### src/rtl/delta_pkg.sv
// delta_pkg: definitions shared by the delta decoder and the future delta encoder.
//   ST_WAIT_KEY / ST_RUN : decoder state encodings
//   FLAG_KEY / FLAG_DELTA: values of the key/delta flag on the stream
package delta_pkg;

    localparam logic ST_WAIT_KEY = 1'b0;
    localparam logic ST_RUN      = 1'b1;

    localparam logic FLAG_KEY    = 1'b1;
    localparam logic FLAG_DELTA  = 1'b0;

    typedef enum logic {
        S_WAIT_KEY = ST_WAIT_KEY,
        S_RUN      = ST_RUN
    } dec_state_t;

endpackage

### src/rtl/delta_acc.sv
// delta_acc: accumulator register with wrap adder and signed-overflow detect.
// Optional feature macro: DELTA_DEC_OVF_EN (overflow detect; tied to 0 when undefined).
// Ports:
//   Clk   in   rising-edge clock
//   Rst   in   synchronous active-low reset, clears the accumulator
//   load  in   acc <= din (keyframe)
//   add   in   acc <= acc + din, wrapping (delta)
//   din   in   keyframe value or delta
//   value out  current accumulator
//   ovf   out  signed overflow of acc + din (combinational)
module delta_acc
    import delta_pkg::*;
#(
    parameter int DATAWIDTH = 8
) (
    input  logic                 Clk,
    input  logic                 Rst,
    input  logic                 load,
    input  logic                 add,
    input  logic [DATAWIDTH-1:0] din,
    output logic [DATAWIDTH-1:0] value,
    output logic                 ovf
);

    logic [DATAWIDTH-1:0] acc;
    logic [DATAWIDTH-1:0] sum;

    assign sum   = acc + din;
    assign value = acc;

`ifdef DELTA_DEC_OVF_EN
    // Operands share a sign but the result does not.
    assign ovf = (acc[DATAWIDTH-1] == din[DATAWIDTH-1]) &&
                 (sum[DATAWIDTH-1] != acc[DATAWIDTH-1]);
`else
    assign ovf = 1'b0;
`endif

    always_ff @(posedge Clk) begin
        if (!Rst) begin
            acc <= '0;
        end else if (load) begin
            acc <= din;
        end else if (add) begin
            acc <= sum;
        end
    end

endmodule

### src/rtl/delta_dec.sv
// delta_dec: streaming delta decoder (integrator), x[n] = x[n-1] + d[n] mod 2^DATAWIDTH.
// Optional feature macro: DELTA_DEC_OVF_EN (drives out_ovf; tied to 0 when undefined).
// Ports:
//   Clk, Rst             rising-edge clock, synchronous active-low reset
//   in_valid/in_ready    input handshake; in_key=1 marks an absolute keyframe
//   in_data              keyframe value or delta
//   out_valid/out_ready  output handshake, one-cycle latency, held under backpressure
//   out_data             reconstructed sample
//   out_key              sample came from a keyframe
//   out_count            deltas applied since last keyframe (saturating)
//   err                  one-cycle pulse: delta received before any keyframe
//   out_ovf              signed overflow on this sample
//
// state    | meaning
// WAIT_KEY | no reference sample yet; deltas are dropped and flagged
// RUN      | accumulator valid; deltas are integrated
module delta_dec
    import delta_pkg::*;
#(
    parameter int DATAWIDTH  = 8,
    parameter int COUNTWIDTH = 8
) (
    input  logic                  Clk,
    input  logic                  Rst,
    input  logic                  in_valid,
    output logic                  in_ready,
    input  logic                  in_key,
    input  logic [DATAWIDTH-1:0]  in_data,
    output logic                  out_valid,
    input  logic                  out_ready,
    output logic [DATAWIDTH-1:0]  out_data,
    output logic                  out_key,
    output logic [COUNTWIDTH-1:0] out_count,
    output logic                  err,
    output logic                  out_ovf
);

    localparam logic [COUNTWIDTH-1:0] CNT_MAX = '1;

    dec_state_t state, state_nxt;
    logic       accept;
    logic       load;
    logic       add;
    logic       err_nxt;
    logic       acc_ovf;

    assign in_ready = ~out_valid | out_ready;
    assign accept   = in_valid & in_ready;

    always_ff @(posedge Clk) begin
        if (!Rst) begin
            state <= S_WAIT_KEY;
        end else begin
            state <= state_nxt;
        end
    end

    always_comb begin
        state_nxt = state;
        load      = 1'b0;
        add       = 1'b0;
        err_nxt   = 1'b0;
        if (accept) begin
            if (in_key == FLAG_KEY) begin
                load      = 1'b1;
                state_nxt = S_RUN;
            end else if (state == S_RUN) begin
                add = 1'b1;
            end else begin
                err_nxt = 1'b1;
            end
        end
    end

    // The accumulator always equals the last produced sample, so it doubles
    // as the output data register.
    delta_acc #(
        .DATAWIDTH(DATAWIDTH)
    ) u_acc (
        .Clk  (Clk),
        .Rst  (Rst),
        .load (load),
        .add  (add),
        .din  (in_data),
        .value(out_data),
        .ovf  (acc_ovf)
    );

    always_ff @(posedge Clk) begin
        if (!Rst) begin
            out_valid <= 1'b0;
            out_key   <= 1'b0;
            out_count <= '0;
            err       <= 1'b0;
        end else begin
            err <= err_nxt;
            if (load) begin
                out_valid <= 1'b1;
                out_key   <= 1'b1;
                out_count <= '0;
            end else if (add) begin
                out_valid <= 1'b1;
                out_key   <= 1'b0;
                if (out_count != CNT_MAX) begin
                    out_count <= out_count + 1'b1;
                end
            end else if (out_ready) begin
                out_valid <= 1'b0;
            end
        end
    end

`ifdef DELTA_DEC_OVF_EN
    always_ff @(posedge Clk) begin
        if (!Rst) begin
            out_ovf <= 1'b0;
        end else if (load) begin
            out_ovf <= 1'b0;
        end else if (add) begin
            out_ovf <= acc_ovf;
        end
    end
`else
    assign out_ovf = acc_ovf;
`endif

endmodule

### config.mk
export PLATFORM = asap7
export DESIGN_NAME = delta_dec
export DESIGN_NICKNAME = d
export VERILOG_FILES = /design/src/rtl/delta_pkg.sv /design/src/rtl/delta_acc.sv /design/src/rtl/delta_dec.sv
export SDC_FILE = /design/constraint.sdc
export NUM_CORES = 1
export LEC_CHECK = 0
export ABC_AREA = 1
export ABC_CLOCK_PERIOD_IN_PS = 670
export BUFFER_PORTS_ARGS = -buffer_cell BUFx2_ASAP7_75t_R
export CAP_MARGIN = 20
export CORE_MARGIN = 1
export CORE_UTILIZATION = 50
export CORNER = TC
export CTS_CLUSTER_DIAMETER = 10
export DETAILED_ROUTE_END_ITERATION = 6
export HOLD_SLACK_MARGIN = 3.0
export PLACE_DENSITY = 0.74
export SYNTH_ARGS = -nofsm -noshare
export SYNTH_HDL_FRONTEND = slang
export SYNTH_HIERARCHICAL = 1
export SYNTH_MINIMUM_KEEP_SIZE = 0
export SYNTH_SLANG_ARGS = --single-unit
### constraint.sdc
# times in ps, capacitances in fF
create_clock -name Clk -period 670 [get_ports Clk]
set_input_delay 134 -clock Clk [delete_from_list [all_inputs] [get_ports Clk]]
set_output_delay 134 -clock Clk [all_outputs]
set_load 1 [all_outputs]
==> results of run 1 <==
==> registers in the layout (all words and copies together), names as in the netlist <==
register / cells
out_valid: 1
state: 1
out_key: 1
out_count: 8
u_acc/value: 8
err: 1
==> per-stage QoR <==
step            util  std cells  hold WS [ps]  instance area [um^2]
2_1_floorplan      -        199          55.8                  23.2
3_3_place_gp   0.606        275          58.0                  26.5
3_5_place_dp   0.606        275          58.5                  26.5
4_1_cts        0.613        279          56.9                  26.8
5_1_grt        0.613        279          59.1                  26.8
6_report       0.613        279          56.4                  26.8
==> synth_stat cells (all sizes together), types with 4 or more instances <==
master,number
AOI21,23
BUF,4
DFFHQN,20
INV,43
XNOR2,5
XOR2,4
NAND2,26
AND2,5
NOR2,27
OAI21,15
AOI22,6
==> critical path, cell delays in order <==
cell and delay [ps]:
BUFx2 18, NOR2x1 13, INVx1 12, BUFx2 21
==> area by class of cell <==
type / instances / area (um^2)
Fill cell: 282 / 16.9
Timing Repair Buffer: 32 / 2.33
Tap cell: 48 / 1.40
Tie cell: 1 / 0.0437
Inverter: 43 / 2.10
Sequential cell: 20 / 5.83
Clock buffer: 3 / 0.219
Multi-Input combinational cell: 131 / 14.8
Clock inverter: 1 / 0.0729
==> logic make-up after synthesis <==
kind of cell,Yosys count,share of synthesized area
buf+inv,47,0.110
fa+ha+maj,1,0.00878
compound gates,54,0.282
simple gates,67,0.283
xor+xnor,9,0.0640
flops,20,0.251
other cells,1,0.00188
==> worst paths after layout <==
kind / from / end / slack [ps] / cells after the start
worst max-delay path: out_ready / in_ready / 337 / 4
worst min-delay path: out_count[4] / out_count[4] / 56 / 1
worst max register to register: out_valid / u_acc/value[3] / 384 / 7
worst min register to register: out_count[4] / out_count[4] / 56 / 1
==> routing by layer <==
layer  global-route usage  share of wire
M7                      0              0
M6                      0              0
M5                 0.0228          0.036
M4                 0.0213          0.087
M3                  0.111           0.44
M2                  0.144           0.43
==> power groups by stage <==
stage | Combinational [mW] | Clock, mW | Sequential, mW
2_1_floorplan | 0.0188 | 0 | 0.0396
3_3_place_gp | 0.0226 | 0 | 0.0400
3_5_place_dp | 0.0227 | 0 | 0.0400
4_1_cts | 0.0228 | 0.0178 | 0.0384
5_1_grt | 0.0238 | 0.0188 | 0.0385
6_report | 0.0226 | 0.0173 | 0.0384
==> reports/qor.yml, run 1 <==
power_and_ir_drop:
  leakagePower_nw: 22.1
  peakVddDrop_uv: 740
  power_mw: 0.0783
  p_int_mw: 0.0510
  power_switching_mw: 0.0273
  seq_power_share: 0.491
  powerDensity_nw_per_um2: 2920
  power_frac_clock: 0.221
  swShare: 0.348
  combPwrFrac: 0.288
clocking:
  cts_tree: "built"
  cts-root-buf: "BUFx2"
  insertion_delay_ps: 48
  numCtsBuffers: 3
  ctsResizeCount: 0
  path_clk_slew_ps: 37
  post-cts-setup-buffers: 0
  cts_hold_buffers: 0
  htreeDepth: 1
  cts_sinks: 20
  clockBufferDepth: 2
synth:
  ys_async_sr_fraction: 0
  synth_nets: 213
  synth_area_leaders: "DFFHQNx1 25%, AOI21x1 12%, NAND2x1 8.3%"
  syn_avg_cell_area_um2: 0.117
  syn-instance-count: 199
  synth_top_area_share: 0.251
  synth_area_um2: 23.2
  synth_top_flop_cell: "DFFHQNx1"
  synth_cell_type_count: 36
  yosysSeqAreaShare: 0.251
  yosys.area.top_type: "DFFHQNx1"
  yosys_register_bits: 20
  ys.warnings.count: 33
setup_path:
  path_class: "input pin to primary output"
  worstPathArrival_ps: 199
  path_max_fanout: 2
  startpoint_type: "input pin"
  endpoint_kind: "primary output"
  cp.required_ps: 536
routing:
  wire_per_inst_um: 1.28
  drt-m2-wl_um: 155
  firstDrtPassIters: 2
  drcViolationCount: 0
  drt_iter0_drc: 14
  wl_m4_um: 31
  via_per_inst: 5.68
  routed_wl_um: 357
  drt.antenna.violating_nets: 0
  vias: 1586
  wl_m3_um: 157
die:
  die-area_um2: 77.7
  initial_core_util: 0.531
  die_y_um: 8.82
  rows: 24
  die_w_um: 8.82
  pin_count: 34
  core_um2: 43.7
sta:
  hold_viol: 0
  setup_viol: 0
  tightest_slew_ps: 97.4
  skew_ps: 3.37
  fin_crit_ps: 333
  slew_headroom: 0.696
  tns_ps: 0
  setup_ws_ps: 337
  finalMaxSlewViolations: 0
  rsz0062_at_grt: "false"
  fin_crit_sh: 0.497
  fmax_mhz: 3000
global_routing:
  grt_usage: 0.0613
  grt_max_degree: 16
  grt_pass1_vias: 1551
  grt_pass1_wl_um: 625
  overflow: 0
finish:
  final_nets: 246
  syn2layout_area_growth_pct: 15.4
  mostFrequentLayoutCells: "35 x INVx1, 35 x BUFx2, 23 x AOI21x1"
  drive_gt1_frac: 0.307
  diodes: 0
placed_design:
  dp_hpwl_um: 300
  port_buffers: 32
  place.gp.congestion: 0.500
  pre_cts_ws_ps: 300
run:
  drv_cap: 0
min_path:
  hp-class: "flop to flop"
run_status:
  run_status: "finished clean"
No activity file was read; power rests on OpenSTA's default activity.
==> run 2, diff against run 1 <==
--- a/config.mk
+++ b/config.mk
@@ -6,7 +6,7 @@
 export NUM_CORES = 1
 export LEC_CHECK = 0
 export ABC_AREA = 1
-export ABC_CLOCK_PERIOD_IN_PS = 670
+export ABC_CLOCK_PERIOD_IN_PS = 347
 export BUFFER_PORTS_ARGS = -buffer_cell BUFx2_ASAP7_75t_R
 export CAP_MARGIN = 20
 export CORE_MARGIN = 1
==> constraint.sdc (replaced) <==
# times in ps, capacitances in fF
create_clock -name Clk -period 347 [get_ports Clk]
set_input_delay 69.4 -clock Clk [delete_from_list [all_inputs] [get_ports Clk]]
set_output_delay 69.4 -clock Clk [all_outputs]
set_load 1 [all_outputs]
==> run 2 against run 1 <==
Net effect: cell count up 0.36%; sequential share of layout area shrank 0.071 points; count of clock-buffer cells in the layout unchanged; sequential power is 93% higher; setup slack got worse by 270 ps; power up 93%; via count down 1.6%; clock power increased by 91%.
==> reports/qor.yml, run 2 (same netlist as run 1, synthesis figures left out) <==
die:
  die_y_um: 8.82
  die-area_um2: 77.7
  rows: 24
  initial_core_util: 0.531
  core_um2: 43.7
  pin_count: 34
  die_w_um: 8.82
setup_path:
  path_max_fanout: 8
  endpoint_kind: "flop"
  worstPathArrival_ps: 313
  startpoint_type: "flop"
  path_class: "flop to flop"
  cp.required_ps: 385
clocking:
  cts_hold_buffers: 0
  insertion_delay_ps: 48
  ctsResizeCount: 0
  cts-root-buf: "BUFx2"
  post-cts-setup-buffers: 0
  path_clk_slew_ps: 38
  cts_sinks: 20
  cts_tree: "built"
  numCtsBuffers: 3
  clockBufferDepth: 2
  htreeDepth: 1
run:
  drv_cap: 0
routing:
  wire_per_inst_um: 1.27
  routed_wl_um: 355
  drt.antenna.violating_nets: 0
  vias: 1560
  wl_m4_um: 27
  drt-m2-wl_um: 159
  via_per_inst: 5.57
  drt_iter0_drc: 18
  wl_m3_um: 155
  firstDrtPassIters: 2
  drcViolationCount: 0
global_routing:
  grt_max_degree: 13
  grt_pass1_wl_um: 608
  overflow: 0
  grt_pass1_vias: 1433
  grt_usage: 0.0603
finish:
  syn2layout_area_growth_pct: 15.7
  final_nets: 247
  n_fill_cell: 289
  drive_gt1_frac: 0.310
  final_area_um2: 26.9
  diodes: 0
  instances_no_fill: 280
  mostFrequentLayoutCells: "35 x INVx1, 35 x BUFx2, 23 x AOI21x1"
placed_design:
  dp_hpwl_um: 304
  pre_cts_ws_ps: 51.8
  placed_cells: 276
  placed_cell_area_um2: 26.6
  place.gp.congestion: 0.488
  port_buffers: 32
sta:
  finalMaxSlewViolations: 0
  fin_crit_ps: 275
  skew_ps: 3.99
  hold_viol: 0
  rsz0062_at_grt: "false"
  fmax_mhz: 3630
  setup_viol: 0
  slew_headroom: 0.701
  tightest_slew_ps: 95.6
  setup_ws_ps: 71.6
  fin_crit_sh: 0.794
  tns_ps: 0
power_and_ir_drop:
  powerDensity_nw_per_um2: 5620
  power_mw: 0.151
  leakagePower_nw: 22.2
  peakVddDrop_uv: 1490
min_path:
  hp-class: "input pin to flop"
run_status:
  run_status: "finished clean"
==> run 2: final cells by class <==
class / count / area [um^2] / share of cell area
clock buffer: 3 / 0.219 / 0.00813
clock inverter: 1 / 0.0729 / 0.00271
inverter: 43 / 2.10 / 0.0780
multi-input combinational: 131 / 14.8 / 0.551
sequential: 20 / 5.83 / 0.217
tap: 48 / 1.40 / 0.0520
tie: 1 / 0.0437 / 0.00163
timing repair buffer: 33 / 2.42 / 0.0900
==> run 2: power by group <==
part / switching (mW) / internal, mW / total, mW
combinational: 0.0263 / 0.0175 / 0.0438
sequential: 0.00323 / 0.0710 / 0.0742
clock: 0.0228 / 0.0102 / 0.0330
total: 0.0524 / 0.0987 / 0.151
==> run 2: path summary, 6_finish.rpt <==
| check | to | startpoint | cells past startpoint | slack [ps] |
|---|---|---|---|---|
| max | u_acc/value[3] | out_valid | 8 | 72 |
| min | u_acc/value[7] | in_data[7] | 3 | 41 |
| max reg2reg | u_acc/value[3] | out_valid | 8 | 72 |
| min reg2reg | out_count[4] | out_count[4] | 1 | 57 |
==> run 2: per-stage QoR <==
| step | util | hold slack, ps |
|---|---|---|
| floorplan | - | 55.8 |
| global placement | 0.608 | 58.1 |
| detailed placement | 0.608 | 58.5 |
| CTS | 0.615 | 39.9 |
| global route | 0.615 | 38.2 |
| finish | 0.615 | 41.5 |
==> run 2: metal layers <==
layer | share of wire | global-route usage | vias up
M7 | 0 | 0 | -
M6 | 0 | 0 | 0
M5 | 0.037 | 0.0206 | 0
M4 | 0.076 | 0.0186 | 21
M3 | 0.44 | 0.107 | 71
M2 | 0.45 | 0.148 | 786
M1 | - | - | 682
==> run 2: critical path, cell delays in order (launching register included) <==
cell and delay, ps:
DFFHQNx1 69, OAI21x1 25, NOR2x2 32, INVx1 20, NOR2x1 19, INVx1 30
AO21x1 32, AOI21x1 13, OA21x2 22
==> run 3, diff against run 2 <==
--- a/config.mk
+++ b/config.mk
@@ -6,7 +6,7 @@
 export NUM_CORES = 1
 export LEC_CHECK = 0
 export ABC_AREA = 1
-export ABC_CLOCK_PERIOD_IN_PS = 347
+export ABC_CLOCK_PERIOD_IN_PS = 288
 export BUFFER_PORTS_ARGS = -buffer_cell BUFx2_ASAP7_75t_R
 export CAP_MARGIN = 20
 export CORE_MARGIN = 1
==> constraint.sdc (replaced) <==
# times in ps, capacitances in fF
create_clock -name Clk -period 288 [get_ports Clk]
set_input_delay 57.6 -clock Clk [delete_from_list [all_inputs] [get_ports Clk]]
set_output_delay 57.6 -clock Clk [all_outputs]
set_load 1 [all_outputs]
==> run 3 against run 2 <==
Net effect: die area unchanged; cell count increased by 1.4%; combinational power increased by 24%; setup slack got worse by 41 ps; cell area increased by 1.3%; sequential power increased by 20%; first-iteration DRC count decreased by 72%; clock skew increased by 0.053 ps; non-clock buffer count increased by 4; largest cell class unchanged; largest power group unchanged.
==> reports/qor.yml, run 3 (same netlist as run 1, synthesis figures left out) <==
finish:
  n_fill_cell: 264
  drive_gt1_frac: 0.322
  diodes: 0
  syn2layout_area_growth_pct: 17.2
  fin_util: 0.623
  mostFrequentLayoutCells: "35 x INVx1, 35 x BUFx2, 23 x AOI21x1"
  instances_no_fill: 284
  final_nets: 251
  multi_input_area_um2: 14.8
  regArea_um2: 5.83
sta:
  fin_crit_ps: 257
  tightest_slew_ps: 84.3
  fin_crit_sh: 0.893
  tns_ps: 0
  hold_viol: 0
  rsz0062_at_grt: "false"
  slew_headroom: 0.737
  finalMaxSlewViolations: 0
  setup_viol: 0
  worst_hold_slack_ps: 28.5
  fmax_mhz: 3890
  skew_ps: 4.04
routing:
  drt_iter0_drc: 5
  routed_wl_um: 371
  via_per_inst: 5.77
  drcViolationCount: 0
  wl_m4_um: 30
  drt.antenna.violating_nets: 0
  wire_per_inst_um: 1.31
  drt-m2-wl_um: 162
  firstDrtPassIters: 2
  wl_m3_um: 163
  vias: 1639
min_path:
  hp-class: "input pin to flop"
global_routing:
  overflow: 0
  grt_usage: 0.0642
  grt_pass1_wl_um: 652
  grtUsagem3: 0.120
  grt_pass1_vias: 1553
  m2_usage: 0.156
  use_m4: 0.0165
  grt_max_degree: 13
  top_usage_layer: "M2"
clocking:
  clockBufferDepth: 2
  cts_sinks: 20
  insertion_delay_ps: 49
  post-cts-setup-buffers: 0
  numCtsBuffers: 3
  path_clk_slew_ps: 39
  cts-root-buf: "BUFx2"
  cts_hold_buffers: 0
  cts_tree: "built"
  htreeDepth: 1
  ctsResizeCount: 0
power_and_ir_drop:
  power_switching_mw: 0.0649
  swShare: 0.351
  leakagePower_nw: 22.8
  power_mw: 0.185
  powerDensity_nw_per_um2: 6780
  power_frac_clock: 0.223
  combPwrFrac: 0.293
  p_int_mw: 0.120
  peakVddDrop_uv: 1700
  seq_power_share: 0.484
setup_path:
  critPathCapture: "u_acc/value[3]"
  critPathMaxStageDelay_ps: 70
  rr_startpoint: "out_valid"
  worstSetupStartpoint: "out_valid"
  startpoint_type: "flop"
  worstPathArrival_ps: 296
  rr_worst_depth: 8
  worst_path_most_repeated_cell: "INVx1"
  path_buf_inv: 2
  endpoint_kind: "flop"
  slowest_stage: "DFFHQNx1"
  critPathTopFamily: "compound AO/OA/AOI/OAI gates"
  r2r_setup_slack_ps: 31
  reg2reg_to: "u_acc/value[3]"
  cp.required_ps: 327
  crit_chain: "OAI21x1, NOR2x2, INVx1, NOR2x1, INVx1, AO21x1, AOI21x1, OA21x2"
  path_class: "flop to flop"
  cp.depth: 8
  path_max_fanout: 6
die:
  die_w_um: 8.82
  initial_core_util: 0.531
  die_y_um: 8.82
  rows: 24
  die-area_um2: 77.7
  pin_count: 34
  core_um2: 43.7
placed_design:
  place.gp.congestion: 0.501
  placed_cells: 280
  dp_hpwl_um: 317
  port_buffers: 32
run:
  drv_cap: 0
run_status:
  run_status: "finished clean"
==> run 3: cell count changes in the layout (fill, tap and decap cells not counted), sizes merged <==
cell,change
BUF,+4
==> run 3: worst min path at each step <==
stage	cells after the start	endpoint	slack, ps	startpoint
floorplan	1	out_count[7]	56	out_count[7]
global placement	1	out_count[7]	58	out_count[7]
detailed placement	1	out_count[4]	59	out_count[4]
CTS	2	err	27	in_valid
global route	2	err	25	in_valid
finish	2	err	29	in_valid
==> run 3: area by class of cell <==
cell class,count,area share
tie cells,1,0.00161
repair buffers,37,0.102
clock buffers,3,0.00803
flip-flops and latches,20,0.214
clock inverters,1,0.00268
multi-input cells,131,0.544
well taps,48,0.0514
inverters,43,0.0770
==> run 3: per-layer routing <==
layer,vias up,share of wire
M7,-,0
M6,0,0
M5,0,0.038
M4,21,0.081
M3,77,0.44
M2,848,0.44
M1,693,-
==> run 3: metrics by stage <==
| step | area, um^2 | worst slack, ps |
|---|---|---|
| floorplan | 23.2 | 24.8 |
| global placement | 27.0 | 22.5 |
| detailed placement | 27.0 | 17.7 |
| CTS | 27.3 | 28.1 |
| global route | 27.3 | 17.1 |
| finish | 27.3 | 30.7 |
==> run 3: power by group through the flow <==
stage               registers [mW]  clock network [mW]  logic (mW)
floorplan                   0.0922                   0      0.0438
global placement            0.0931                   0      0.0543
detailed placement          0.0932                   0      0.0546
CTS                         0.0894              0.0417      0.0547
global route                0.0896              0.0442      0.0572
finish                      0.0894              0.0412      0.0542
